## src/rtl/r_ordering_unit_if.sv

```systemverilog
// R-channel valid/ready bundle shared by the
// ordering unit and its neighbours.
interface r_if #(
  parameter int ID_WIDTH   = 32,
  parameter int DATA_WIDTH = 64,
  parameter int RESP_WIDTH = 2
);
  logic                  valid;
  logic                  ready;
  logic [ID_WIDTH-1:0]   id;
  logic [DATA_WIDTH-1:0] data;
  logic [RESP_WIDTH-1:0] resp;
  logic                  last;

  modport sender (
    output valid, id, data, resp, last,
    input  ready
  );

  modport receiver (
    input  valid, id, data, resp, last,
    output ready
  );
endinterface

```

## src/rtl/r_ordering_unit.sv

```systemverilog
// Read-response reorder buffer: stores tagged R beats
// per slot and releases whole bursts in AR order.
module r_ordering_unit #(
  parameter  int ID_WIDTH   = 32,
  parameter  int DATA_WIDTH = 64,
  parameter  int RESP_WIDTH = 2,
  parameter  int NUM_TAGS   = 4,
  parameter  int MAX_BEATS  = 4,
  localparam int TAG_W      = $clog2(NUM_TAGS),
  localparam int CNT_W      = $clog2(NUM_TAGS + 1)
) (
  input  logic                clk,
  input  logic                rst,
  input  logic                alloc_valid,
  input  logic [ID_WIDTH-1:0] alloc_orig_id,
  output logic                alloc_ready,
  output logic [TAG_W-1:0]    alloc_tag,
  r_if.receiver               r_in,
  r_if.sender                 r_out,
  output logic [CNT_W-1:0]    outstanding,
  output logic                proto_err
);

  localparam int BEAT_W = $clog2(MAX_BEATS + 1);
  localparam int IDX_W  = (MAX_BEATS > 1) ?
                          $clog2(MAX_BEATS) : 1;

  logic [NUM_TAGS-1:0]              busy_q, busy_d;
  logic [NUM_TAGS-1:0]              ls_q, ls_d;
  logic [NUM_TAGS-1:0][ID_WIDTH-1:0] oid_q, oid_d;
  logic [NUM_TAGS-1:0][BEAT_W-1:0]  wr_q, wr_d;
  logic [NUM_TAGS-1:0][BEAT_W-1:0]  rd_q, rd_d;
  logic [TAG_W-1:0]                 head_q, head_d;
  logic [TAG_W-1:0]                 tail_q, tail_d;
  logic [CNT_W-1:0]                 out_q, out_d;
  logic                             err_q, err_d;

  logic [DATA_WIDTH-1:0] data_q [NUM_TAGS][MAX_BEATS];
  logic [RESP_WIDTH-1:0] resp_q [NUM_TAGS][MAX_BEATS];
  logic                  last_q [NUM_TAGS][MAX_BEATS];

  logic [TAG_W-1:0] wtag;
  logic [IDX_W-1:0] widx, ridx;
  logic             wr_ok, wr_err;
  logic             head_valid, pop, pop_last;
  logic             alloc_fire;

  assign r_in.ready  = 1'b1;
  assign wtag        = r_in.id[TAG_W-1:0];
  assign widx        = wr_q[wtag][IDX_W-1:0];
  assign ridx        = rd_q[head_q][IDX_W-1:0];

  assign wr_ok  = r_in.valid & busy_q[wtag] & ~ls_q[wtag] &
                  (wr_q[wtag] != BEAT_W'(MAX_BEATS));
  assign wr_err = r_in.valid & ~wr_ok;

  assign head_valid = busy_q[head_q] &
                      (rd_q[head_q] < wr_q[head_q]);
  assign pop        = head_valid & r_out.ready;
  assign pop_last   = pop & last_q[head_q][ridx];

  assign alloc_ready = ~busy_q[tail_q];
  assign alloc_fire  = alloc_valid & alloc_ready;
  assign alloc_tag   = tail_q;
  assign outstanding = out_q;
  assign proto_err   = err_q;

  always_comb begin
    busy_d = busy_q;
    ls_d   = ls_q;
    oid_d  = oid_q;
    wr_d   = wr_q;
    rd_d   = rd_q;
    if (wr_ok) begin
      wr_d[wtag] = wr_q[wtag] + 1'b1;
      if (r_in.last) ls_d[wtag] = 1'b1;
    end
    if (pop) begin
      rd_d[head_q] = rd_q[head_q] + 1'b1;
      if (pop_last) busy_d[head_q] = 1'b0;
    end
    // alloc slot is never busy, so it cannot collide
    if (alloc_fire) begin
      busy_d[tail_q] = 1'b1;
      ls_d[tail_q]   = 1'b0;
      oid_d[tail_q]  = alloc_orig_id;
      wr_d[tail_q]   = '0;
      rd_d[tail_q]   = '0;
    end
    head_d = head_q + TAG_W'(pop_last);
    tail_d = tail_q + TAG_W'(alloc_fire);
    out_d  = out_q + CNT_W'(alloc_fire)
                   - CNT_W'(pop_last);
    err_d  = err_q | wr_err;
  end

  always_ff @(posedge clk or posedge rst) begin
    if (rst) begin
      busy_q <= '0;
      ls_q   <= '0;
      oid_q  <= '0;
      wr_q   <= '0;
      rd_q   <= '0;
      head_q <= '0;
      tail_q <= '0;
      out_q  <= '0;
      err_q  <= 1'b0;
    end else begin
      busy_q <= busy_d;
      ls_q   <= ls_d;
      oid_q  <= oid_d;
      wr_q   <= wr_d;
      rd_q   <= rd_d;
      head_q <= head_d;
      tail_q <= tail_d;
      out_q  <= out_d;
      err_q  <= err_d;
    end
  end

  always_ff @(posedge clk) begin
    if (wr_ok) begin
      data_q[wtag][widx] <= r_in.data;
      resp_q[wtag][widx] <= r_in.resp;
      last_q[wtag][widx] <= r_in.last;
    end
  end

  always_comb begin
    r_out.valid = head_valid;
    r_out.id    = '0;
    r_out.data  = '0;
    r_out.resp  = '0;
    r_out.last  = 1'b0;
    if (head_valid) begin
      r_out.id   = oid_q[head_q];
      r_out.data = data_q[head_q][ridx];
      r_out.resp = resp_q[head_q][ridx];
      r_out.last = last_q[head_q][ridx];
    end
  end

endmodule

```

## src/flat_wrapper.sv

```systemverilog
// flat-port wrapper written by rule: the top's interface ports become plain ports
module r_ordering_unit_flat 
#(
  parameter  int ID_WIDTH   = 32,
  parameter  int DATA_WIDTH = 64,
  parameter  int RESP_WIDTH = 2,
  parameter  int NUM_TAGS   = 4,
  parameter  int MAX_BEATS  = 4,
  localparam int TAG_W      = $clog2(NUM_TAGS),
  localparam int CNT_W      = $clog2(NUM_TAGS + 1)
)
  (clk, rst, alloc_valid, alloc_orig_id, alloc_ready, alloc_tag, outstanding, proto_err, r_in_valid, r_in_id, r_in_data, r_in_resp, r_in_last, r_in_ready, r_out_valid, r_out_id, r_out_data, r_out_resp, r_out_last, r_out_ready);
  r_if #(.ID_WIDTH(ID_WIDTH), .DATA_WIDTH(DATA_WIDTH), .RESP_WIDTH(RESP_WIDTH)) r_in_i ();
  r_if #(.ID_WIDTH(ID_WIDTH), .DATA_WIDTH(DATA_WIDTH), .RESP_WIDTH(RESP_WIDTH)) r_out_i ();
  input  logic clk;
  input  logic rst;
  input  logic alloc_valid;
  input  logic [ID_WIDTH-1:0] alloc_orig_id;
  output logic alloc_ready;
  output logic [TAG_W-1:0] alloc_tag;
  output logic [CNT_W-1:0] outstanding;
  output logic proto_err;
  input wire logic [$bits(r_in_i.valid)-1:0] r_in_valid;
  input wire logic [$bits(r_in_i.id)-1:0] r_in_id;
  input wire logic [$bits(r_in_i.data)-1:0] r_in_data;
  input wire logic [$bits(r_in_i.resp)-1:0] r_in_resp;
  input wire logic [$bits(r_in_i.last)-1:0] r_in_last;
  output wire logic [$bits(r_in_i.ready)-1:0] r_in_ready;
  output wire logic [$bits(r_out_i.valid)-1:0] r_out_valid;
  output wire logic [$bits(r_out_i.id)-1:0] r_out_id;
  output wire logic [$bits(r_out_i.data)-1:0] r_out_data;
  output wire logic [$bits(r_out_i.resp)-1:0] r_out_resp;
  output wire logic [$bits(r_out_i.last)-1:0] r_out_last;
  input wire logic [$bits(r_out_i.ready)-1:0] r_out_ready;
  assign r_in_i.valid = r_in_valid;
  assign r_in_i.id = r_in_id;
  assign r_in_i.data = r_in_data;
  assign r_in_i.resp = r_in_resp;
  assign r_in_i.last = r_in_last;
  assign r_in_ready = r_in_i.ready;
  assign r_out_valid = r_out_i.valid;
  assign r_out_id = r_out_i.id;
  assign r_out_data = r_out_i.data;
  assign r_out_resp = r_out_i.resp;
  assign r_out_last = r_out_i.last;
  assign r_out_i.ready = r_out_ready;
  r_ordering_unit #(.ID_WIDTH(ID_WIDTH), .DATA_WIDTH(DATA_WIDTH), .RESP_WIDTH(RESP_WIDTH), .NUM_TAGS(NUM_TAGS), .MAX_BEATS(MAX_BEATS)) u_core (.clk(clk), .rst(rst), .alloc_valid(alloc_valid), .alloc_orig_id(alloc_orig_id), .alloc_ready(alloc_ready), .alloc_tag(alloc_tag), .r_in(r_in_i), .r_out(r_out_i), .outstanding(outstanding), .proto_err(proto_err));
endmodule
```

## config.mk

```make
export PLATFORM = asap7
export DESIGN_NAME = r_ordering_unit_flat
export DESIGN_NICKNAME = d
export VERILOG_FILES = /design/src/rtl/r_ordering_unit_if.sv /design/src/rtl/r_ordering_unit.sv /design/src/flat_wrapper.sv
export SDC_FILE = /design/constraint.sdc
export NUM_CORES = 2
export LEC_CHECK = 0
export BUFFER_PORTS_ARGS = -buffer_cell BUFx2_ASAP7_75t_R
export CAP_MARGIN = 20
export CORE_MARGIN = 0.5
export CORE_UTILIZATION = 67
export CORNER = BC
export DETAILED_ROUTE_END_ITERATION = 8
export GPL_TIMING_DRIVEN = 0
export PLACE_DENSITY = 0.95
export REMOVE_ABC_BUFFERS = 1
export SKIP_CTS_REPAIR_TIMING = 1
export SLEW_MARGIN = 15
export SYNTH_ARGS = -nofsm -noshare
export SYNTH_HDL_FRONTEND = slang
export SYNTH_SLANG_ARGS = --single-unit
export TNS_END_PERCENT = 20
```

## constraint.sdc

```tcl
# times in ps, capacitances in fF
create_clock -name clk -period 880 [get_ports clk]
set_clock_uncertainty 5 [all_clocks]
set_input_delay 44 -clock clk [delete_from_list [all_inputs] [get_ports clk]]
set_output_delay 44 -clock clk [all_outputs]
set_load 2 [all_outputs]
```

==> impl_metrics.toml <==
[drt]
routed-wl-m4_um = 3316
m2Wirelength_um = 5861
first_pass_iters = 5
ant_nets = 0
wl_um = 20490
routed-via-count = 63770
drc = 0
via_per_inst = 8.456
routed.top_layer = "M6"
post_drt_wl_per_cell_um = 2.717
m3_length_um = 10710
drt_iter0_drc = 1928

[die]
fp-row-count = 132
num_io_pins = 244
fp.dieW_um = 36.94
core_area_um2 = 1278
die_h_um = 36.94
dieArea_um2 = 1365
initial_core_util_pct = 67.74

[timing]
setup_violations = 0
hold_ws_ps = 2.717
worst_pin_slew_ps = 223.2
finalHoldViolCount = 0
rsz0062_at_grt = "no"
fin_crit_sh_pct = 83.76
fin_ws_ps = 142.9
slew_viol_final = 0
relSlewSlack_pct = 30.26
min_period_ps = 737.1
clock.fmax_ghz = 1.357

[setup_path]
path_buf_inv = 9
cpPeakStageDelay_ps = 82
startpoint_type = "register"
crit_fanout = 63
path_cells = "BUFx10, BUFx10, BUFx12, INVx3, BUFx16f, BUFx16f, OA211x2, OR4x1, AOI221x1, NOR3x2, BUFx12f, BUFx16f, OA21x2, BUFx2"
crit_required_ps = 831
worst_path_most_repeated_cell = "BUFx16f"
crit_type = "reg2out"
arrival_ps = 688
crit_family = "buffers and inverters"
endpoint_kind = "primary output"
crit_slowest_cell = "DFFASRHQNx1"

[clock_tree]
clkTransAtPathRegs_ps = 20
cts_root_buffer = "BUFx8"
clockBufferDepth = 3
clock-sinks = 1240
clk_latency_ps = 95
tritoncts = "done"
htreeDepth = 2
cts_buffers = 58

[synthesis]
synth_seq_cells = 1240
synth_cell_types = 41
synth_top_area_share_pct = 36.11
syn_area_um2 = 865.6
synthFlopType = "DFFHQNx1"
synth_top_area_cell = "DFFHQNx1"
async_reset_ff_share_pct = 13.55
yosys_warnings = 1
avgSynthCellArea_um2 = 0.1279
seq_area_frac_synth_pct = 43.47
yosys-top-cells-area = "DFFHQNx1 36%, AO21x1 9.7%, NAND2x1 9.1%"
syn_inst = 6767

[run]
max_cap_viol_count = 0

[grt]
track_usage_pct = 16.02
grt.overflow.total = 0
first_global_vias = 53890
grt_start_max_net_pins = 70
grt_pass1_wl_um = 28530

[status]
status = "completed"

[power]
powerDensity_nw_per_um2 = 14080
vdd_ir_drop_max_mv = 5.502
p_leak_nw = 588.8
power_mw = 13.34

[place]
hpwl_um = 11470
pre_cts_slack_ps = 264.8
port_buffers = 212
gp_congestion = 0.5471

[finish]
drive_above_1_share_pct = 29.17
nets = 7300
final_common_cell = "DFFHQNx1"
utilization_pct = 74.12
synthToLayoutAreaGrowth_pct = 9.419
final_cell_mix = "1072 x DFFHQNx1, 958 x AO21x1, 898 x NAND2x1"
diodes = 0

[min_path]
hp-class = "in2reg"
-- cells in the mapped netlist, drive strengths merged (4+ instances only) --
cell type	count
DFFHQN	1072
AO21	958
NAND2	899
NOR2	815
OA211	641
BUF	622
INV	578
OA21	428
OR3	212
DFFASRHQN	168
AND3	86
OR2	76
OAI21	75
AND4	69
AND2	21
XNOR2	9
OR4	8
AOI211	5
AO211	4
AOI21	4
-- per-stage QoR --
stage                     instances  setup TNS, ps  instance area [um2]
after global placement         6856        -882809                843.9
after floorplan                6313        -579486                818.8
final                          7541              0                947.2
after detailed placement       7022              0                889.4
after global routing           7541              0                947.2
after CTS                      7129              0                916.6
-- power breakdown --
part / internal [mW] / total [mW] / switching [mW]
sequential: 4.01 / 4.87 / 0.858
combinational: 3.83 / 6.89 / 3.06
clock: 0.816 / 1.58 / 0.765
total: 8.66 / 13.3 / 4.68
-- per-layer routing --
layer / vias up / track usage (%)
M2: 33650 / 36.87
M7: - / 0
M1: 23020 / -
M4: 647 / 3.124
M5: 12 / 2.954
M3: 6446 / 34.85
M6: 0 / 0
-- worst reg2reg max path, stage by stage, from the launching register on --
cell,delay [ps]
DFFASRHQNx1,82
BUFx10,37
BUFx10,22
BUFx12,33
INVx3,33
BUFx16f,33
BUFx16f,33
OA211x2,97
NOR2x2,41
AOI21x1,23
OR5x1,56
OR3x1,28
AND3x1,16
FAx1,18
XNOR2x2,28
XNOR2x2,20
-- worst paths after layout --
check                                    start  depth (start not counted)                    end  slack, ps
max in group asynchronous                  rst                          8       u_core.oid_q[23]        789
hold reg to reg            u_core.last_q[1][2]                          1    u_core.last_q[1][2]         33
setup reg to reg              u_core.head_q[1]                         15  u_core.outstanding[2]        263
setup / recovery              u_core.head_q[1]                         14         r_out_data[17]        143
hold / removal                   r_in_data[52]                          4  u_core.data_q[0][244]          3
min in group asynchronous                  rst                          7      u_core.oid_q[123]         13
-- flip-flops by register name (all words and copies together) (netlist names) --
signal and count:
u_core.wr_q 12, u_core.oid_q 128, u_core.busy_q 4, u_core.alloc_tag 2, u_core.data_q 1024, u_core.head_q 2, u_core.ls_q 4, u_core.proto_err 1
u_core.last_q 16, u_core.outstanding 3, u_core.rd_q 12, u_core.resp_q 32
-- cell families (layout without fill, tap and decap cells) --
logic type,count (synthesis),after routing,share of synthesized area (%)
xor+xnor,9,9,0.1667
fa+ha+maj,2,2,0.03874
buf+inv,1200,1475,9.178
flops,1240,1240,43.47
other cells,1,169,0.005053
compound gates,2124,2124,24.82
simple gates,2191,2191,22.32
-- final cells by class --
type | count | area [um2]
multi-input combinational | 4326 | 411.2
sequential | 1240 | 376.3
fill | 4494 | 330.7
tie | 169 | 7.392
timing repair buffer | 790 | 89.99
clock inverter | 14 | 2.566
tap | 331 | 9.652
clock buffer | 93 | 24.71
inverter | 578 | 25.38
Power figures use the tool's default switching activity.
